==> src/rtl/fetch_pkg.sv <==
// ---------------------------------------------------------------------------
// fetch_pkg
// Shared types and constants for the instruction fetch buffer.
//   XLEN          : address / instruction word width
//   DEPTH_DEFAULT : default number of instruction FIFO entries
//   fetch_state_t : request FSM states (IDLE, WAIT, DISCARD)
//   fetch_entry_t : one FIFO entry {pc, data, fault}
// ---------------------------------------------------------------------------
package fetch_pkg;

    localparam int XLEN          = 32;
    localparam int DEPTH_DEFAULT = 4;

    // IDLE    : no memory request outstanding
    // WAIT    : one request outstanding, its response will be kept
    // DISCARD : one request outstanding, its response will be dropped
    typedef enum logic [1:0] {
        IDLE    = 2'd0,
        WAIT    = 2'd1,
        DISCARD = 2'd2
    } fetch_state_t;

    typedef struct packed {
        logic [XLEN-1:0] pc;
        logic [XLEN-1:0] data;
        logic            fault;
    } fetch_entry_t;

endpackage

==> src/rtl/fetch_fifo.sv <==
// ---------------------------------------------------------------------------
// fetch_fifo
// Instruction FIFO of fetch_entry_t with up to two writes per cycle.
// The second write port exists because a memory response and a misaligned
// PC (which becomes a fault entry without touching memory) can both land in
// the same cycle; the primary port is always the older of the two.
//   clk, reset              : clock, asynchronous active-high reset
//   clear                   : empty the FIFO; overrides any push/pop
//   push, push_entry        : primary (older) write
//   push_extra, push_extra_entry : secondary (younger) write
//   pop                     : remove head entry (ignored when empty)
//   count                   : number of valid entries, 0..DEPTH
//   head                    : entry at the read pointer
// ---------------------------------------------------------------------------
module fetch_fifo
    import fetch_pkg::*;
#(
    parameter int DEPTH = DEPTH_DEFAULT
) (
    input  logic                     clk,
    input  logic                     reset,
    input  logic                     clear,
    input  logic                     push,
    input  fetch_entry_t             push_entry,
    input  logic                     push_extra,
    input  fetch_entry_t             push_extra_entry,
    input  logic                     pop,
    output logic [$clog2(DEPTH):0]   count,
    output fetch_entry_t             head
);

    localparam int PW = $clog2(DEPTH);
    localparam int CW = PW + 1;

    fetch_entry_t    mem [DEPTH];
    logic [PW-1:0]   rd_ptr;
    logic [PW-1:0]   wr_ptr;
    logic            pop_ok;
    logic            push_ok;
    logic            extra_ok;
    logic [CW-1:0]   space;

    // A pop frees its slot in the same cycle, so a push into a full FIFO
    // alongside a pop is allowed; any write that would overflow is dropped.
    always_comb begin
        pop_ok   = pop && (count != '0);
        space    = CW'(DEPTH) - count + CW'(pop_ok);
        push_ok  = push && (space != '0);
        extra_ok = push_extra && (space > CW'(push_ok));
    end

    // Pointers are PW bits wide, so wrapping modulo DEPTH is free.
    always_ff @(posedge clk or posedge reset) begin
        if (reset) begin
            rd_ptr <= '0;
            wr_ptr <= '0;
            count  <= '0;
        end else if (clear) begin
            rd_ptr <= '0;
            wr_ptr <= '0;
            count  <= '0;
        end else begin
            rd_ptr <= rd_ptr + PW'(pop_ok);
            wr_ptr <= wr_ptr + PW'(push_ok) + PW'(extra_ok);
            count  <= count + CW'(push_ok) + CW'(extra_ok) - CW'(pop_ok);
        end
    end

    // Storage needs no reset: entries are only visible through count.
    always_ff @(posedge clk) begin
        if (!clear) begin
            if (push_ok) begin
                mem[wr_ptr] <= push_entry;
            end
            if (extra_ok) begin
                mem[wr_ptr + PW'(push_ok)] <= push_extra_entry;
            end
        end
    end

    assign head = mem[rd_ptr];

endmodule

==> src/rtl/fetch_buffer.sv <==
// ---------------------------------------------------------------------------
// fetch_buffer
// Accepts fetch addresses from the PC, issues at most one instruction memory
// request at a time, and queues returned instructions (or misaligned-fetch
// faults) for decode. A flush discards queued work and drops the response of
// any request still in flight.
//   clk, reset              : clock, asynchronous active-high reset
//   pc_in, pc_valid         : fetch address offered by the PC
//   pc_ready                : fetch address accepted this cycle
//   flush                   : branch redirect
//   imem_req, imem_addr     : registered memory request
//   imem_ack, imem_rdata    : memory response
//   inst_valid, inst_ready  : decode handshake on the FIFO head
//   inst_data, inst_pc, inst_fault : head entry contents
// XLEN must match fetch_pkg::XLEN, which sizes the stored entries.
// ---------------------------------------------------------------------------
module fetch_buffer
    import fetch_pkg::*;
#(
    parameter int DEPTH = DEPTH_DEFAULT,
    parameter int XLEN  = fetch_pkg::XLEN
) (
    input  logic            clk,
    input  logic            reset,
    input  logic [XLEN-1:0] pc_in,
    input  logic            pc_valid,
    output logic            pc_ready,
    input  logic            flush,
    output logic            imem_req,
    output logic [XLEN-1:0] imem_addr,
    input  logic            imem_ack,
    input  logic [XLEN-1:0] imem_rdata,
    output logic            inst_valid,
    input  logic            inst_ready,
    output logic [XLEN-1:0] inst_data,
    output logic [XLEN-1:0] inst_pc,
    output logic            inst_fault
);

    localparam int CW = $clog2(DEPTH) + 1;

    fetch_state_t    state;
    fetch_state_t    state_next;
    logic            req_next;
    logic [XLEN-1:0] addr_next;
    logic [CW-1:0]   count;
    logic [CW-1:0]   occupied;
    logic            accept;
    logic            aligned;
    logic            push_ack;
    logic            push_fault;
    logic            pop;
    fetch_entry_t    ack_entry;
    fetch_entry_t    fault_entry;
    fetch_entry_t    head;

    // State and request registers; reset abandons any outstanding request.
    always_ff @(posedge clk or posedge reset) begin
        if (reset) begin
            state     <= IDLE;
            imem_req  <= 1'b0;
            imem_addr <= '0;
        end else begin
            state     <= state_next;
            imem_req  <= req_next;
            imem_addr <= addr_next;
        end
    end

    // An outstanding WAIT request reserves a FIFO slot for its response, so
    // occupancy counts it. A new PC is taken only when nothing is in flight
    // or the in-flight request completes this cycle, keeping at most one
    // request outstanding while allowing back-to-back single-cycle fetches.
    always_comb begin
        occupied    = count + CW'(state == WAIT);
        pc_ready    = !reset && !flush && (state != DISCARD) &&
                      (occupied < CW'(DEPTH)) && ((state == IDLE) || imem_ack);
        accept      = pc_valid && pc_ready;
        aligned     = (pc_in[1:0] == 2'b00);
        push_ack    = (state == WAIT) && imem_ack && !flush;
        push_fault  = accept && !aligned;
        pop         = inst_valid && inst_ready;
        ack_entry   = '{pc: imem_addr, data: imem_rdata, fault: 1'b0};
        fault_entry = '{pc: pc_in, data: '0, fault: 1'b1};

        state_next  = state;
        req_next    = imem_req;
        addr_next   = imem_addr;

        case (state)
            IDLE: begin
                if (accept && aligned) begin
                    state_next = WAIT;
                    req_next   = 1'b1;
                    addr_next  = pc_in;
                end
            end
            WAIT: begin
                if (imem_ack) begin
                    if (accept && aligned) begin
                        state_next = WAIT;
                        req_next   = 1'b1;
                        addr_next  = pc_in;
                    end else begin
                        state_next = IDLE;
                        req_next   = 1'b0;
                    end
                end else if (flush) begin
                    state_next = DISCARD;
                end
            end
            DISCARD: begin
                if (imem_ack) begin
                    state_next = IDLE;
                    req_next   = 1'b0;
                end
            end
            default: begin
                state_next = IDLE;
                req_next   = 1'b0;
            end
        endcase
    end

    fetch_fifo #(
        .DEPTH (DEPTH)
    ) u_fifo (
        .clk              (clk),
        .reset            (reset),
        .clear            (flush),
        .push             (push_ack),
        .push_entry       (ack_entry),
        .push_extra       (push_fault),
        .push_extra_entry (fault_entry),
        .pop              (pop),
        .count            (count),
        .head             (head)
    );

    assign inst_valid = (count != '0);
    assign inst_data  = head.data;
    assign inst_pc    = head.pc;
    assign inst_fault = head.fault;

endmodule

==> config.mk <==
export PLATFORM = asap7
export DESIGN_NAME = fetch_buffer
export DESIGN_NICKNAME = d
export VERILOG_FILES = /design/src/rtl/fetch_pkg.sv /design/src/rtl/fetch_fifo.sv /design/src/rtl/fetch_buffer.sv
export SDC_FILE = /design/constraint.sdc
export NUM_CORES = 1
export LEC_CHECK = 0
export BUFFER_PORTS_ARGS = -buffer_cell BUFx4_ASAP7_75t_R
export CORE_UTILIZATION = 60
export CORNER = BC
export DETAILED_ROUTE_END_ITERATION = 10
export PLACE_DENSITY = 0.8
export SLEW_MARGIN = 20
export SYNTH_ARGS = -nofsm -noshare
export SYNTH_HDL_FRONTEND = slang
export SYNTH_SLANG_ARGS = --single-unit
==> constraint.sdc <==
# times in ps, capacitances in fF
create_clock -name clk -period 355 [get_ports clk]
set_input_delay 71 -clock clk [delete_from_list [all_inputs] [get_ports clk]]
set_output_delay 71 -clock clk [all_outputs]
set_load 1 [all_outputs]
==> results of run 1 <==
-- cells in the mapped netlist, drive strengths merged (2+ instances only) --
library cell and count:
AND2 32, AND3 52, AND4 4, AO21 232, AO221 64, AO32 63
BUF 144, DFFASRHQN 42, DFFHQN 260, INV 238, NAND2 138, NOR2 72
OA21 35, OA211 195, OAI21 5, OR2 69, OR4 4, OR5 2
XNOR2 5, XOR2 2
-- metal layers --
metal / vias to the layer above / share of wire (%)
M1: 6052 / -
M2: 8668 / 32
M3: 1488 / 49
M4: 183 / 16
M5: 2 / 3.0
M6: 2 / 0
M7: - / 0.020
-- cell families after synthesis --
| group | Yosys count | synth area share [%] |
|---|---|---|
| buffers and inverters | 382 | 10.2 |
| adders and majority gates | 2 | 0.157 |
| xor gates and xnor gates | 7 | 0.533 |
| AOI/OAI and AO/OA | 599 | 30.4 |
| other | 1 | 0.0205 |
| DFF | 302 | 43.0 |
| and+or+nand+nor | 377 | 15.7 |
-- state kept, by name, indices dropped and copies added, names as in the netlist --
name           count
u_fifo.rd_ptr      2
imem_addr         32
u_fifo.wr_ptr      2
state              2
imem_req           1
u_fifo.count       3
u_fifo.mem       260
-- cells in the final DEF, fill, tap and decap left out, types with 39 or more instances in the layout --
master,instances
OA211x2,195
NAND2x1,136
OR2x2,69
AND3x1,51
INVx1,237
DFFASRHQNx1,42
DFFHQNx1,260
BUFx3,39
AO221x1,64
BUFx4,175
NOR2x1,70
AO32x1,63
AO21x1,232
TIEHIx1,42
-- power groups by stage --
stage | clock [mW] | sequential (mW) | combinational, mW
after global routing | 1.07 | 2.12 | 2.23
final | 1.04 | 2.11 | 2.13
after CTS | 1.03 | 2.12 | 2.11
after global placement | 0 | 2.15 | 2.08
after detailed placement | 0 | 2.16 | 2.10
after floorplan | 0 | 2.13 | 1.48
-- what timing repair did --
| action | in CTS | in global routing |
|---|---|---|
| setup buffers | 0 | 10 |
| setup endpoints to repair | 0 | 36 |
| hold endpoints to repair | 0 | 0 |
-- worst register-to-register path, stage by stage, from the launching register on --
cell         delay [ps]
DFFASRHQNx1          52
INVx1                27
AND4x1               41
AND2x2               27
XNOR2x2              30
FAx1                 31
AO211x2              28
OA21x2               16
XNOR2x2              20
AND2x2               14
-- worst paths after layout --
check / slack (ps) / startpoint / end / depth (start not counted)
max reg2reg: 57 / state[0] / u_fifo.count[2] / 9
max: 10 / state[0] / pc_ready / 6
max in group asynchronous: 252 / reset / imem_addr[15] / 3
min in group asynchronous: 26 / reset / u_fifo.count[1] / 2
min reg2reg: 37 / u_fifo.mem[1][0] / u_fifo.mem[1][0] / 1
min: 18 / flush / u_fifo.wr_ptr[0] / 2
-- layout make-up --
| class | count | area, sq um | area share [%] |
|---|---|---|---|
| clock buffers | 61 | 8.31 | 3.47 |
| clock inverters | 3 | 0.467 | 0.195 |
| inverters | 238 | 10.4 | 4.35 |
| multi-input cells | 985 | 100 | 41.7 |
| flip-flops and latches | 302 | 91.7 | 38.3 |
| well taps | 138 | 4.02 | 1.68 |
| tie cells | 42 | 1.84 | 0.766 |
| repair buffers | 222 | 23.0 | 9.59 |
-- through the flow --
stage	cells	instance area [sq um]	worst slack (ps)	hold slack, ps	power [mW]
after CTS	1981	239	9.24	16.1	5.26
after global routing	1991	240	2.49	15.0	5.43
final	1991	240	9.89	18.5	5.28
after global placement	1917	230	39.5	35.3	4.24
after detailed placement	1917	230	36.4	36.2	4.26
after floorplan	1711	215	37.7	34.3	3.62
==> impl_results.md, run 1 <==
- Status: finished clean
- Arrival @ worst endpoint: 274 ps
- Mapped Area: 213 sq um
- Final worst path period need: 345 ps
- PD cells: 22,000 nW/um^2
- Share of the synthesized area in the top cell type: 35.5%
- Synthesis Warnings: 1
- Seq/Total Area, Yosys: 43.0%
- Clk pin slew, worst setup/hold paths: 12 ps
- Max-slew violations: 0
- GR Layer Usage M3: 27.6%
- Total CTS buffers: 36
- Hold_buf cts: 0
- Synth top area cells: DFFHQNx1 (36%), OA211x2 (11%), AO21x1 (9.5%), DFFASRHQNx1 (7.5%), NAND2x1 (5.7%)
- Die Area: 435 sq um
- Synthesis-to-finish area growth: 12.4%
- WS Path Type: reg2out
- Post-DRT Antenna Nets: 0
- # diodes: 0
- Psw: 1.57 mW
- Number of placed I/O pins: 170
- Cells after synthesis: 1,670
- RSZ-0062 raised after global routing: no
- Hold Crit Class: in2reg
- Resize count post-CTS: 0
- M2 usage: 31.2%
- Hpwl dp: 2980 um
- Critical path's most frequent cell: INVx1
- Via count: 16,400
- Vias per cell: 8.23
- Leak: 156 nW
- Worst setup EP type: primary output
- Post-synth top flop: DFFHQNx1
- Final Hold Violating Endpoints: 0
- Die width: 20.9 um
- Clock root buffer: BUFx4
- Starting DRT DRC Count: 519
- Worst-skew pair later-pin latency: 71 ps
- Seq cells post-synth: 302
- Peak fanout along the critical path: 26
- Switching Share: 29.7%
- Async set-or-reset flop fraction in the synthesized netlist: 13.9%
- Worst Path Buf+Inv: 4
- Seq pwr share: 39.9%
- Max-Slew Margin vs Limit: 54.3%
- H-tree depth: 2
- Synthesized area per cell: 0.128 sq um
- # clock sinks: 302
- Synth unique cells: 39
- Wl on M2: 1570 um
- Initial Utilization: 60.9%
- Largest net degree at the start of global routing: 71
- Vias in the first global route: 14,700
- First-pass GRT wire length: 7550 um
- Crit path cell chain: INVx1 > AND5x1 > OR4x1 > INVx1 > BUFx6f > BUFx4
- Worst clock skew: 4.70 ps
- Clk pwr share: 19.6%
- Combinational Power Share: 40.4%
- Setup tns final: 0 ps
- M4 Use GR: 3.13%
- TritonCTS clock tree: done
- Worst vdd ir: 5.77 mV
- Leading area contributor after synthesis: DFFHQNx1
- WP data required: 284 ps
- # fillers: 1,873
- Final Core Density: 68.5%
- GR peak layer: M2
- Row Count: 69
- Post-layout nets: 1,898
- Residual DRC: 0
- Finish-stage setup viols: 0
- Max Freq: 2.90 GHz
- Port Buffer Count: 169
- Max incr delay on CP: 51 ps
- Aggregate global routing overflow: 0
- Routability Congestion: 0.563
- GRT Total Usage: 13.3%
- M4 WL post-DR: 765 um
- Core area: 350 sq um
- Detail Route M3 WL: 2400 um
- Drt wl/cell: 2.46 um
- Fraction of layout cells with a size suffix above 1: 34.3%
- Crit path max-delay family: buffers and inverters
- DRT Wirelength: 4890 um
- Startpoint types: register
- Crit path max-delay cell type: DFFASRHQNx1
- First-pass detailed-route iteration total: 4
- Clock Path Buffers: 3
- Max_cap viols: 0
- Internal: 3.71 mW
- Slew @ Worst Pin: 146 ps
- Crit share post-route: 97.2%
- Die Y: 20.9 um
No activity file was read; power rests on OpenSTA's default activity.
==> run 2, diff against run 1 <==
--- a/config.mk
+++ b/config.mk
@@ -8,8 +8,9 @@
 export BUFFER_PORTS_ARGS = -buffer_cell BUFx4_ASAP7_75t_R
 export CORE_UTILIZATION = 60
 export CORNER = BC
+export CTS_CLUSTER_SIZE = 12
 export DETAILED_ROUTE_END_ITERATION = 10
-export PLACE_DENSITY = 0.8
+export PLACE_DENSITY_LB_ADDON = 0.25
 export SLEW_MARGIN = 20
 export SYNTH_ARGS = -nofsm -noshare
 export SYNTH_HDL_FRONTEND = slang
==> run 2 against run 1 <==
Critical path type unchanged. Flip-flop and latch count unchanged. Largest power group unchanged. Sequential share of layout area decreased by 0.056 points. Routed wire length increased by 3.2%. Clock skew decreased by 0.40 ps. Combinational power about the same. Cell count increased by 0.20%. Fmax decreased by 5.1%. Non-clock buffer count increased by 5. The flow now finishes with violations (setup timing). Utilization increased by 0.10 points. Total power increased by 0.26%. First-iteration DRC count increased by 11%. Critical path depth decreased by 1.
==> impl_results.md, run 2 (synthesis gave the netlist of run 1 again) <==
- # clock sinks: 302
- Psw: 1.57 mW
- # diodes: 0
- GRT Total Usage: 13.6%
- Synthesis-to-finish area growth: 12.6%
- Startpoint types: register
- Max_cap viols: 0
- Wl on M2: 1670 um
- TritonCTS clock tree: done
- Starting DRT DRC Count: 575
- Final WS setup: -8.51 ps
- Seq pwr share: 39.9%
- Biggest regs: u_fifo.mem (260), imem_addr (32), u_fifo.count (3)
- Max Freq: 2.75 GHz
- Combinational Power Share: 40.6%
- Most frequent cells in the layout: DFFHQNx1 (260), INVx1 (236), AO21x1 (232)
- Slew @ Worst Pin: 160 ps
- Die Y: 20.9 um
- # fillers: 1,860
- Row Count: 69
- Detail Route M3 WL: 2500 um
- Final worst path period need: 364 ps
- Crit path cell chain: BUFx6f > BUFx12f > OA211x2 > AO21x1 > BUFx4
- Max incr delay on CP: 51 ps
- Core area: 350 sq um
- Clock root buffer: BUFx4
- Total CTS buffers: 35
- H-tree depth: 2
- Commonest non-fill, non-tap cell in the layout: DFFHQNx1
- Vias per cell: 8.22
- Die Area: 435 sq um
- Clk pin slew, worst setup/hold paths: 13 ps
- Post-DP Area: 230 sq um
- Via count: 16,400
- RSZ-0062 raised after global routing: no
- Aggregate global routing overflow: 0
- First-pass detailed-route iteration total: 7
- PD cells: 22,000 nW/um^2
- Post-DRT Antenna Nets: 0
- WS Path Type: reg2out
- Finished Cell Area: 240 sq um
- Largest net degree at the start of global routing: 85
- Vias in the first global route: 14,800
- WP data required: 284 ps
- Peak fanout along the critical path: 66
- Switching Share: 29.7%
- Arrival @ worst endpoint: 293 ps
- Clk pwr share: 19.5%
- Max-slew violations: 0
- Crit path max-delay cell type: OA211x2
- Post-layout nets: 1,902
- Status: finished, violations left
- Max-Slew Margin vs Limit: 50.0%
- Port Buffer Count: 169
- Largest register by flop count: u_fifo.mem
- Fraction of layout cells with a size suffix above 1: 34.5%
- Drt wl/cell: 2.53 um
- Initial Utilization: 60.9%
- Finish-stage setup viols: 4
- First-pass GRT wire length: 7740 um
- Max reg flops: 260
- Clock Path Buffers: 3
- Pwr Total: 5.29 mW
- M4 WL post-DR: 755 um
- Residual DRC: 0
- Die width: 20.9 um
- DRT Wirelength: 5050 um
- Failing checks: setup timing
- Leak: 157 nW
- Internal: 3.72 mW
- Worst clock skew: 4.30 ps
- Number of placed I/O pins: 170
- Crit share post-route: 102%
- Hold Crit Class: in2reg
- Final Hold Violating Endpoints: 0
- Worst-skew pair later-pin latency: 69 ps
- Worst vdd ir: 5.60 mV
- Hpwl dp: 3000 um
- Worst setup EP type: primary output
- Routability Congestion: 0.560
[run 2: through the flow]
step                      util [%]  TNS (ps)  setup slack (ps)  hold WS [ps]  instances
after floorplan                  -         0              37.7          34.3       1711
after global placement        65.7         0              29.1          35.3       1917
after detailed placement      65.7         0              25.4          35.8       1917
after CTS                     68.1         0              6.44          17.1       1980
after global routing          68.6         0              3.33          16.3       1995
final                         68.6     -16.5             -8.51          19.0       1995
[run 2: layer usage]
metal / part of all wire (%) / global-route usage, %
M7: 0 / 0
M6: 0 / 0
M5: 2.5 / 2.21
M4: 15 / 3.76
M3: 49 / 28.6
M2: 33 / 31.7
[run 2: final timing paths]
path	start	end	slack (ps)	cells after the start
max	u_fifo.rd_ptr[0]	inst_pc[8]	-9	5
min	flush	u_fifo.count[0]	19	2
max reg2reg	state[0]	u_fifo.count[2]	45	10
min reg2reg	u_fifo.mem[2][0]	u_fifo.mem[2][0]	36	1
max in group asynchronous	reset	imem_addr[18]	285	3
min in group asynchronous	reset	u_fifo.rd_ptr[0]	36	3
[run 2: repair_timing]
action                                  in CTS  in global routing
hold buffers                                 0                  0
setup buffers                                0                 15
gates resized for setup                      0                  8
endpoints found under the setup margin       0                 17
[run 2: critical path, delay by kind of cell, from the launching register on]
kind | cells | cell delay [ps]
compound gates | 2 | 70
buf+inv | 3 | 57
flops | 1 | 46
[run 2: final cells by class]
class	count	area, sq um	area share [%]
clock buffers	62	8.44	3.52
clock inverters	1	0.102	0.0425
inverters	238	10.4	4.35
multi-input cells	985	100	41.6
flip-flops and latches	302	91.7	38.2
well taps	138	4.02	1.68
tie cells	42	1.84	0.765
repair buffers	227	23.6	9.81
[run 2: power by group through the flow]
stage | Sequential [mW] | Combinational (mW) | Clock, mW
CTS | 2.11 | 2.11 | 1.03
floorplan | 2.13 | 1.48 | 0
detailed placement | 2.15 | 2.10 | 0
global placement | 2.15 | 2.08 | 0
global route | 2.13 | 2.24 | 1.07
finish | 2.11 | 2.15 | 1.03
==> run 3, diff against run 2 <==
==> constraint.sdc (replaced) <==
# times in ps, capacitances in fF
create_clock -name clk -period 390 [get_ports clk]
set_input_delay 78 -clock clk [delete_from_list [all_inputs] [get_ports clk]]
set_output_delay 78 -clock clk [all_outputs]
set_load 1 [all_outputs]
==> run 3 against run 2 <==
The flow now finishes without violations. Clock skew is 0.89 ps higher. Register-to-register slack better by 23 ps. Count of clock-buffer cells in the layout is 3 lower. Utilization decreased by 0.66 points.
==> impl_results.md, run 3 (synthesis gave the netlist of run 1 again) <==
- Finish-stage setup viols: 0
- Combinational Power Share: 40.0%
- Post-layout nets: 1,882
- Largest register by flop count: u_fifo.mem
- # fillers: 1,862
- Aggregate global routing overflow: 0
- Internal: 3.38 mW
- GRT Total Usage: 13.5%
- Status: finished clean
- Peak fanout along the critical path: 78
- Clk pin slew, worst setup/hold paths: 13 ps
- Worst Hold End: u_fifo.wr_ptr[0]
- Hold_buf cts: 0
- Row Count: 69
- M4 WL post-DR: 798 um
- Max_cap viols: 0
- Startpoint types: register
- Core area: 350 sq um
- WS Path Type: reg2out
- Resize count post-CTS: 0
- Post-DRT Antenna Nets: 0
- Synthesis-to-finish area growth: 11.5%
- Fraction of layout cells with a size suffix above 1: 33.5%
- # clock sinks: 302
- Worst-skew pair later-pin latency: 70 ps
- Die width: 20.9 um
- Routability Congestion: 0.553
- # diodes: 0
- Worst Path Buf+Inv: 2
- Crit path max-delay cell type: DFFASRHQNx1
- Starting DRT DRC Count: 555
- Clock Path Buffers: 3
- Initial Utilization: 60.9%
- TritonCTS clock tree: done
- Final WS setup: 21.6 ps
- Arrival @ worst endpoint: 290 ps
- Setup tns final: 0 ps
- R2r setup slk: 68 ps
- Final worst path period need: 368 ps
- Worst r2r dst: u_fifo.mem[2][25]
- Area of the multi-input gates: 99.9 sq um
- Max-slew violations: 0
- Drt wl/cell: 2.52 um
- First-pass GRT wire length: 7600 um
- Max incr delay on CP: 55 ps
- Leak: 154 nW
- RSZ-0062 raised after global routing: no
- Vias in the first global route: 14,600
- Reg2reg path depth: 6
- Residual DRC: 0
- Max-Slew Margin vs Limit: 47.2%
- Seq pwr share: 40.3%
- Clk pwr share: 19.7%
- First-pass detailed-route iteration total: 4
- Most frequent cells in the layout: DFFHQNx1 (260), INVx1 (237), AO21x1 (232)
- Detail Route M3 WL: 2380 um
- Total CTS buffers: 36
- Hold Crit Class: in2reg
- Number of placed I/O pins: 170
- Placement-stage worst setup slack: 34.5 ps
- Worst r2r src: state[0]
- H-tree depth: 2
- Clock root buffer: BUFx4
- Hpwl dp: 2970 um
- Max Freq: 2.71 GHz
- Die Area: 435 sq um
- Port Buffer Count: 169
- Via count: 16,300
- Hold depth: 2
- Max reg flops: 260
- WP data required: 312 ps
- Crit path cell chain: BUFx6f > NAND2x1 > OA211x2 > AO21x1 > BUFx4
- Switching Share: 29.4%
- Worst setup EP type: primary output
- Worst min-delay path startpoint: flush
- Crit share post-route: 94.5%
- Worst vdd ir: 7.04 mV
- Biggest regs: u_fifo.mem (260), imem_addr (32), u_fifo.count (3)
- Commonest non-fill, non-tap cell in the layout: DFFHQNx1
- Final Hold Violating Endpoints: 0
- Vias per cell: 8.28
- Crit path max-delay family: flip-flops
- # Post-CTS Setup Buffers: 0
- DRT Wirelength: 4960 um
- Worst clock skew: 5.20 ps
- Wl on M2: 1620 um
- Die Y: 20.9 um
- Largest net degree at the start of global routing: 139
- PD cells: 20,100 nW/um^2
- Psw: 1.41 mW
- Slew @ Worst Pin: 169 ps
- Reg area: 91.7 sq um
-- run 3: cell count changes in the layout (fill, tap and decap cells not counted), moves of 2 or more --
cell    change
BUFx8       +2
BUFx2       -3
BUFx4f      -4
BUFx3      -13
BUFx6f      -8
-- run 3: worst reg2reg max path: stages, from the launching register on --
cell and delay, ps:
DFFASRHQNx1 52, INVx1 27, AND4x1 41, AND4x2 52, OR2x2 28, NAND2x1 51
OA211x2 65
-- run 3: layout make-up --
class | instances | share of cell area (%)
timing repair buffer | 206 | 9.01
clock buffer | 59 | 3.56
multi-input combinational | 985 | 42.0
inverter | 238 | 4.38
tap | 138 | 1.69
sequential | 302 | 38.6
tie | 42 | 0.772
-- run 3: power by group through the flow --
| stage | logic, mW | clock network [mW] | registers, mW |
|---|---|---|---|
| 3_5_place_dp | 1.90 | 0 | 1.96 |
| 6_report | 1.91 | 0.941 | 1.93 |
| 4_1_cts | 1.91 | 0.939 | 1.93 |
| 2_1_floorplan | 1.35 | 0 | 1.94 |
| 3_3_place_gp | 1.89 | 0 | 1.96 |
| 5_1_grt | 2.00 | 0.976 | 1.94 |
-- run 3: worst max-delay path by stage --
stage	start	end	slack (ps)	cells past startpoint
2_1_floorplan	flush	u_fifo.count[2]	66	13
3_3_place_gp	flush	u_fifo.mem[2][27]	39	7
3_5_place_dp	flush	u_fifo.mem[2][25]	34	7
4_1_cts	u_fifo.count[2]	pc_ready	43	6
5_1_grt	u_fifo.rd_ptr[0]	inst_pc[18]	11	5
6_report	u_fifo.rd_ptr[0]	inst_pc[20]	22	5
-- run 3: metrics by stage --
stage | area [sq um] | util [%] | total power, mW | hold slack [ps] | instances
after floorplan | 215 | - | 3.29 | 34.3 | 1711
after global placement | 229 | 65.5 | 3.85 | 35.2 | 1911
after detailed placement | 229 | 65.5 | 3.87 | 35.5 | 1911
after CTS | 238 | 67.9 | 4.78 | 22.4 | 1970
after global routing | 238 | 67.9 | 4.92 | 21.3 | 1970
final | 238 | 67.9 | 4.78 | 24.0 | 1970
-- run 3: metal layers --
| layer | part of all wire [%] | track usage [%] | vias up |
|---|---|---|---|
| M5 | 3.5 | 3.03 | 0 |
| M2 | 33 | 31.6 | 8593 |
| M4 | 16 | 3.96 | 197 |
| M6 | 0 | 0 | 0 |
| M7 | 0 | 0 | - |
| M3 | 48 | 27.3 | 1498 |
| M1 | - | - | 6016 |
